<file path="config.mk">
export PLATFORM = ihp-sg13g2
export DESIGN_NAME = sequence_verifier
export DESIGN_NICKNAME = d
export VERILOG_FILES = /design/src/rtl/sequence_verifier_pkg.sv /design/src/rtl/sequence_verifier_rom.sv /design/src/rtl/sequence_verifier.sv
export SDC_FILE = /design/constraint.sdc
export NUM_CORES = 1
export LEC_CHECK = 0
export BUFFER_PORTS_ARGS = -buffer_cell sg13g2_buf_2
export CORE_MARGIN = 20
export CORE_UTILIZATION = 66
export CTS_BUF_LIST = sg13g2_buf_2 sg13g2_buf_4 sg13g2_buf_8
export CTS_CLUSTER_DIAMETER = 30
export DETAILED_ROUTE_END_ITERATION = 10
export PLACE_DENSITY = 0.88
export SLEW_MARGIN = 15
export SYNTH_ARGS = -nofsm -noshare
export SYNTH_HDL_FRONTEND = slang
export SYNTH_SLANG_ARGS = --single-unit
</file>
<file path="constraint.sdc">
create_clock -name clk -period 3.3 [get_ports clk]
set_input_delay 0.825 -clock clk [delete_from_list [all_inputs] [get_ports clk]]
set_output_delay 0.825 -clock clk [all_outputs]
set_load 0.03 [all_outputs]
</file>
<file path="src/rtl/sequence_verifier_pkg.sv">
// Shared types and constants for the sequence verifier game.
// Holds state encoding, result codes and per-level sequence lengths.
package sequence_verifier_pkg;

  typedef enum logic [2:0] {
    S_IDLE      = 3'd0,
    S_ENTRY     = 3'd1,
    S_SUCC_HOLD = 3'd2,
    S_FAIL_HOLD = 3'd3,
    S_END       = 3'd4
  } sv_state_e;

  localparam logic [1:0] RES_BUSY = 2'b00;
  localparam logic [1:0] RES_PASS = 2'b01;
  localparam logic [1:0] RES_FAIL = 2'b10;
  localparam logic [1:0] RES_END  = 2'b11;

  localparam int LEN_L1 = 4;
  localparam int LEN_L2 = 6;
  localparam int LEN_L3 = 8;

  // Index of the final digit of a level; level 0 never reaches ENTRY.
  function automatic logic [2:0] last_idx(input logic [1:0] lvl);
    case (lvl)
      2'd1:    last_idx = 3'(LEN_L1 - 1);
      2'd2:    last_idx = 3'(LEN_L2 - 1);
      default: last_idx = 3'(LEN_L3 - 1);
    endcase
  endfunction

endpackage

</file>
<file path="src/rtl/sequence_verifier_rom.sv">
// Combinational target-digit lookup indexed by (level, digit_idx).
// Unused slots return 0; they are unreachable from ENTRY.
module sequence_rom
  import sequence_verifier_pkg::*;
(
  input  logic [1:0] level,
  input  logic [2:0] digit_idx,
  output logic [3:0] digit
);

  always_comb begin
    digit = 4'd0;
    case ({level, digit_idx})
      {2'd1, 3'd0}: digit = 4'd3;
      {2'd1, 3'd1}: digit = 4'd1;
      {2'd1, 3'd2}: digit = 4'd4;
      {2'd1, 3'd3}: digit = 4'd1;
      {2'd2, 3'd0}: digit = 4'd5;
      {2'd2, 3'd1}: digit = 4'd9;
      {2'd2, 3'd2}: digit = 4'd2;
      {2'd2, 3'd3}: digit = 4'd6;
      {2'd2, 3'd4}: digit = 4'd5;
      {2'd2, 3'd5}: digit = 4'd3;
      {2'd3, 3'd0}: digit = 4'd5;
      {2'd3, 3'd1}: digit = 4'd8;
      {2'd3, 3'd2}: digit = 4'd9;
      {2'd3, 3'd3}: digit = 4'd7;
      {2'd3, 3'd4}: digit = 4'd9;
      {2'd3, 3'd5}: digit = 4'd3;
      {2'd3, 3'd6}: digit = 4'd2;
      {2'd3, 3'd7}: digit = 4'd3;
      default:      digit = 4'd0;
    endcase
  end

endmodule

</file>
<file path="src/rtl/sequence_verifier.sv">
// Three-level digit-entry game: checks entered digits against a fixed
// sequence, then holds a pass/fail code for HOLD_CYCLES before an end code.
module sequence_verifier
  import sequence_verifier_pkg::*;
#(
  parameter int HOLD_CYCLES = 1000
) (
  input  logic       clk,
  input  logic       rst,
  input  logic       start,
  input  logic       time_up,
  input  logic       digit_valid,
  input  logic [3:0] digit_in,
  output logic [1:0] s_results,
  output logic [1:0] level,
  output logic [2:0] digit_idx
);

  localparam int HOLD_W = $clog2(HOLD_CYCLES + 1);

  sv_state_e         state_q, state_d;
  logic [1:0]        res_q, res_d;
  logic [1:0]        lvl_q, lvl_d;
  logic [2:0]        idx_q, idx_d;
  logic [HOLD_W-1:0] cnt_q, cnt_d;
  logic [3:0]        target;

  sequence_rom u_rom (
    .level     (lvl_q),
    .digit_idx (idx_q),
    .digit     (target)
  );

  always_ff @(posedge clk) begin
    if (!rst) begin
      state_q <= S_IDLE;
      res_q   <= RES_BUSY;
      lvl_q   <= 2'd0;
      idx_q   <= 3'd0;
      cnt_q   <= '0;
    end else begin
      state_q <= state_d;
      res_q   <= res_d;
      lvl_q   <= lvl_d;
      idx_q   <= idx_d;
      cnt_q   <= cnt_d;
    end
  end

  always_comb begin
    state_d = state_q;
    res_d   = res_q;
    lvl_d   = lvl_q;
    idx_d   = idx_q;
    cnt_d   = cnt_q;
    case (state_q)
      S_IDLE: begin
        res_d = RES_BUSY;
        lvl_d = 2'd0;
        idx_d = 3'd0;
        cnt_d = '0;
        if (start) begin
          state_d = S_ENTRY;
          lvl_d   = 2'd1;
        end
      end
      S_ENTRY: begin
        // time_up wins over a same-cycle digit; level/idx freeze on failure.
        if (time_up || (digit_valid && digit_in != target)) begin
          state_d = S_FAIL_HOLD;
          res_d   = RES_FAIL;
          cnt_d   = HOLD_W'(HOLD_CYCLES);
        end else if (digit_valid) begin
          if (idx_q == last_idx(lvl_q)) begin
            if (lvl_q == 2'd3) begin
              state_d = S_SUCC_HOLD;
              res_d   = RES_PASS;
              cnt_d   = HOLD_W'(HOLD_CYCLES);
            end else begin
              lvl_d = lvl_q + 2'd1;
              idx_d = 3'd0;
            end
          end else begin
            idx_d = idx_q + 3'd1;
          end
        end
      end
      S_SUCC_HOLD, S_FAIL_HOLD: begin
        if (cnt_q <= HOLD_W'(1)) begin
          state_d = S_END;
          res_d   = RES_END;
          cnt_d   = '0;
        end else begin
          cnt_d = cnt_q - HOLD_W'(1);
        end
      end
      S_END: begin
        state_d = S_IDLE;
        res_d   = RES_BUSY;
        lvl_d   = 2'd0;
        idx_d   = 3'd0;
      end
      default: begin
        state_d = S_IDLE;
        res_d   = RES_BUSY;
        lvl_d   = 2'd0;
        idx_d   = 3'd0;
        cnt_d   = '0;
      end
    endcase
  end

  assign s_results = res_q;
  assign level     = lvl_q;
  assign digit_idx = idx_q;

endmodule

</file>
==> results of run 1 <==
## Yosys cell counts (all sizes together) (3+ instances only)
cell type,instances,share of area
o21ai,31,0.095
nand2,13,0.032
nor2b,8,0.027
nor3,10,0.035
nor2,17,0.043
and3,3,0.013
a21oi,28,0.089
inv,13,0.024
dfrbpq,20,0.33
nand3,11,0.034
a22oi,5,0.018
buf,12,0.057
nand4,3,0.011
a21o,5,0.021
nor4,4,0.018
nand2b,15,0.046
a221oi,5,0.024
and2,9,0.028
## flip-flops by register name, summed over array words and instances, names as in the netlist
| name | count |
|---|---|
| cnt_q | 10 |
| digit_idx | 3 |
| state_q | 3 |
| level | 2 |
| s_results | 2 |
## metrics by stage
| stage | hold slack (ns) | utilization | instances | setup slack, ns |
|---|---|---|---|---|
| CTS | 0.315 | 0.749 | 264 | 1.34 |
| global placement | 0.295 | 0.739 | 259 | 1.15 |
| detailed placement | 0.298 | 0.739 | 259 | 1.13 |
| floorplan | 0.276 | - | 243 | 1.35 |
| finish | 0.311 | 0.749 | 264 | 1.30 |
| global route | 0.330 | 0.749 | 264 | 1.09 |
## metal layers
layer	vias up	global-route usage	routed length, µm
Metal1	869	-	-
Metal2	711	0.192	2840
Metal3	60	0.0957	2130
Metal4	2	0.00350	356
Metal5	-	0	24
## tightest hold or removal path, cell delays in order (launching register included)
cell and delay, ns:
dfrbpq_1 0.18, inv_1 0.03, a221oi_1 0.06
## logic make-up after synthesis
kind of cell           count (synthesis)  synth area share
AND/OR/NAND/NOR                       99             0.312
AO/OA/AOI/OAI                         74             0.248
buffers and inverters                 25            0.0807
flip-flops                            20             0.330
XOR/XNOR                               3            0.0147
multiplexers                           2            0.0122
other                                  1           0.00245
## power by group through the flow
stage,sequential [mW],combinational [mW],clock (mW)
2_1_floorplan,0.409,0.170,0
3_3_place_gp,0.409,0.215,0
3_5_place_dp,0.411,0.220,0
4_1_cts,0.405,0.221,0.0824
5_1_grt,0.408,0.250,0.0930
6_report,0.406,0.224,0.0773
## path summary, 6_finish.rpt
| kind | endpoint | slack [ns] | cells after the start |
|---|---|---|---|
| min | s_results[1] | 0.31 | 2 |
| min reg2reg | s_results[1] | 0.31 | 2 |
| max | cnt_q[7] | 1.30 | 10 |
| max reg2reg | cnt_q[7] | 1.34 | 11 |
## cell type report
type,instances,area share
multi-input cells,178,0.542
flip-flops and latches,20,0.305
repair buffers,28,0.0717
tie cells,20,0.0452
inverters,13,0.0220
clock buffers,5,0.0141
==> flow_summary.yaml, run 1 <==
timing:
  slew_headroom: 0.877
  setup_viol: 0
  fin_crit_sh: 0.605
  finalSetupTns_ns: 0
  fin_crit_ns: 2.00
  final_hold_viol_count: 0
  timing.fmax_mhz: 501
  tightest_slew_ns: 0.309
  drv_fanout: 0
  drv_slew: 0
  fin_skew_ns: 0.00787
  rsz0062_at_grt: "false"
pwr:
  combPwrFrac: 0.317
  leakagePower_nw: 77.6
  p_total_uw: 707
  ir_worst_vdd_uv: 1850
  power.internal_uw: 493
  power_switching_uw: 215
  power_frac_seq: 0.574
  p_clk_frac: 0.109
  sw_frac_of_total: 0.304
  powerDensity_mw_per_mm2: 220
global_route:
  grt-ovfl-total: 0
  antenna_found_initial: 0
  grt_max_degree: 9
  grt_pass1_vias: 1545
  grt_pass1_wl_um: 8820
  grtUsageTotal: 0.0694
min_path:
  worstHoldStart: "s_results[1]"
  hp-class: "register to register"
floorplanning:
  nWellTaps: 0
  ios: 16
  die_h_um: 107
  dieArea_mm2: 0.0115
  dieWidth_um: 107
  rows: 17
  core_mm2: 0.00429
  initial_core_util: 0.692
synth:
  syn_avg_cell_area_um2: 13.3
  yosys.cell_types.count: 34
  ys_seq_elements: 20
  synth-main-ff-cell: "dfrbpq_1"
  synth-seq-area-share: 0.330
  syn_area_mm2: 0.00297
  yosysWarnings: 1
  synthCells: 224
place:
  hpwl_um: 4250
  port-buffer-count: 15
  dpl-instance-area_mm2: 0.00317
  place_congestion: 0.468
finish:
  mostFrequentLayoutCell: "o21ai_1"
  fill_cells: 218
  antennaDiodeCount: 0
  layout_common_cells: "o21ai_1 (31), a21oi_1 (26), buf_2 (20), dfrbpq_1 (20), tiehi (20)"
  area_growth_pct: 8.25
  finish.instance_area_mm2: 0.00321
  nets: 275
  multiInputGateArea_mm2: 0.00174
  drive_above_1_share: 0.106
  seq_area_um2: 980
clocking:
  clk_latency_ns: 0.19
  htreeDepth: 2
  numCtsBuffers: 5
  cts-resized-gates: 0
  cts_sinks: 20
  clockRootBuffer: "buf_2"
  path_clk_slew_ns: 0.05
  hold_buffers: 0
  cts_setup_buffers: 0
  cts_buffer_depth: 2
  tritoncts: "done"
drt:
  finalWirelength_um: 5350
  drc: 0
  drt-initial-drc-count: 99
  ant_nets: 0
  routedWlPerCell_um: 20.3
  first_pass_iters: 4
  avgViaCountPerCell: 6.22
  routed-via-count: 1642
worst_setup_path:
  worst-path-buf-inv: 2
  crit_fanout: 8
  r2r-start: "digit_idx[1]"
  startpoint: "digit_in[0]"
  critPathTopFamily: "compound AO/OA/AOI/OAI gates"
  critPathKind: "primary input to register"
  slowest_delay_ns: 0.23
  cp_data_arrival_time_ns: 2.06
  end_kind: "register"
  slowest_stage: "a221oi_1"
  worstSetupStartpointType: "primary input"
  path_cells: "buf_2 > nand3_1 > o21ai_1 > nand2b_1 > a221oi_1 > nor3_1 > a221oi_1 > buf_1 > o21ai_1 > a21oi_1"
  cp.required_ns: 3.36
status:
  status: "completed"
run:
  cap_violations: 0
No activity file was read; power rests on OpenSTA's default activity.
==> inputs of run 2 (changes only) <==
Settings changed: CORE_ASPECT_RATIO set to 0.75, CORE_UTILIZATION 66 to 56, PLACE_DENSITY 0.88 to 0.8.
Clock period 3.3 ns to 1.7 ns, I/O delays scaled along.
==> flow_summary.yaml, run 2 (synthesis results as in run 1) <==
timing:
  setup_viol: 0
  timing.fmax_mhz: 644
  drv_fanout: 0
  slew_headroom: 0.888
  fin_crit_sh: 0.913
  fin_ws_ns: 0.148
  drv_slew: 0
  final_hold_viol_count: 0
  tightest_slew_ns: 0.282
  hold_slack_ns: 0.308
  rsz0062_at_grt: "false"
  fin_skew_ns: 0.00406
  fin_crit_ns: 1.55
worst_setup_path:
  slowest_stage: "dfrbpq_2"
  crit_fanout: 6
  end_kind: "register"
  slowest_delay_ns: 0.22
  rrSetupSlack_ns: 0.15
  critPathKind: "register to register"
  cp.required_ns: 1.77
  r2r-end: "state_q[1]"
  r2r-start: "level[1]"
  critPathTopFamily: "compound AO/OA/AOI/OAI gates"
  reg2reg_depth: 12
  path_cells: "buf_2 > nand3_1 > o21ai_1 > nand2b_1 > a221oi_1 > buf_2 > buf_1 > nor4_2 > buf_1 > a21oi_1 > o21ai_1 > a21oi_1"
  cp_data_arrival_time_ns: 1.62
  worstSetupStartpointType: "register"
  worst-path-buf-inv: 4
finish:
  stdcell_count: 276
  antennaDiodeCount: 0
  nets: 287
  largest_reg_flops: 10
  area_growth_pct: 14.1
  finish.instance_area_mm2: 0.00339
  top_register: "cnt_q"
  layout_common_cells: "o21ai_1 (31), a21oi_1 (26), tiehi (20)"
  mostFrequentLayoutCell: "o21ai_1"
  drive_above_1_share: 0.152
pwr:
  p_clk_frac: 0.145
  p_total_mw: 1.47
  power_frac_seq: 0.542
  powerDensity_mw_per_mm2: 435
  sw_frac_of_total: 0.302
  ir_worst_vdd_uv: 3030
  combPwrFrac: 0.313
  power.internal_mw: 1.03
  power_switching_uw: 444
  leakagePower_nw: 96.9
clocking:
  clk_latency_ns: 0.19
  hold_buffers: 0
  cts_sinks: 20
  path_clk_slew_ns: 0.04
  numCtsBuffers: 5
  clockRootBuffer: "buf_4"
  htreeDepth: 2
  tritoncts: "done"
  cts_buffer_depth: 2
floorplanning:
  die_h_um: 103
  ios: 16
  nWellTaps: 0
  dieWidth_um: 124
  initial_core_util: 0.627
  dieArea_mm2: 0.0128
  rows: 15
  core_mm2: 0.00474
global_route:
  grtUsageTotal: 0.0655
  grt_pass1_vias: 1767
  antenna_found_initial: 0
  grt_max_degree: 9
  grt-ovfl-total: 0
  grt_pass1_wl_um: 9820
drt:
  drc: 0
  avgViaCountPerCell: 5.93
  routed-via-count: 1637
  wl_metal3_um: 2990
  first_pass_iters: 4
  routedWlPerCell_um: 20.9
  metal4_length_um: 114
  ant_nets: 0
  drt-initial-drc-count: 77
  drt-metal2-wl_um: 2670
  finalWirelength_um: 5770
  top_layer: "Metal4"
place:
  pre_cts_ws_ns: -0.00821
  dpl-instance-area_mm2: 0.00327
  port-buffer-count: 15
  place_inst: 270
  place_congestion: 0.475
  hpwl_um: 4610
status:
  status: "completed"
run:
  cap_violations: 0
min_path:
  hp-class: "register to register"
  hold_depth: 2
  worstHoldStart: "s_results[0]"
  whs_endpoint: "s_results[0]"
run 2: routing by layer:
layer   GRT usage  up-vias
Metal1          -      889
Metal2      0.136      729
Metal3      0.126       19
Metal4   0.000732        0
Metal5          0        -
run 2: power groups by stage:
stage               logic (mW)  registers (mW)  clock network, mW
finish                   0.460           0.797              0.214
global route             0.507           0.806              0.237
CTS                      0.446           0.796              0.219
detailed placement       0.442           0.803                  0
global placement         0.432           0.800                  0
floorplan                0.331           0.793                  0
run 2: worst register-to-register path, delay by kind of cell (launching register included):
kind | cells | stage delay (ns)
and+or+nand+nor | 3 | 0.35
AOI/OAI and AO/OA | 5 | 0.46
buffers and inverters | 4 | 0.42
DFF | 1 | 0.22
run 2: per-stage QoR:
step,util,TNS [ns]
CTS,0.707,0
finish,0.715,0
global placement,0.692,0
detailed placement,0.692,-0.0181
floorplan,-,0
global route,0.715,0
run 2: worst max path at each step:
stage,startpoint,cells past startpoint,slack (ns),to
after detailed placement,digit_in[0],9,-0.008,digit_idx[1]
after global placement,digit_in[0],9,0.03,level[0]
after CTS,digit_idx[0],10,0.09,cnt_q[4]
final,level[1],12,0.15,state_q[1]
after floorplan,digit_idx[0],10,0.14,digit_idx[0]
after global routing,level[1],11,0.005,level[0]
run 2: layout make-up:
class / instances / area (µm²)
inverters: 13 / 72.6
clock buffers: 5 / 72.6
repair buffers: 40 / 354
fillers: 257 / 1350
flip-flops and latches: 20 / 989
multi-input cells: 178 / 1750
tie cells: 20 / 145
run 2: what timing repair did:
item / CTS / global route
gates resized for setup: 0 / 10
endpoints found under the setup margin: 0 / 16
setup buffers: 0 / 1
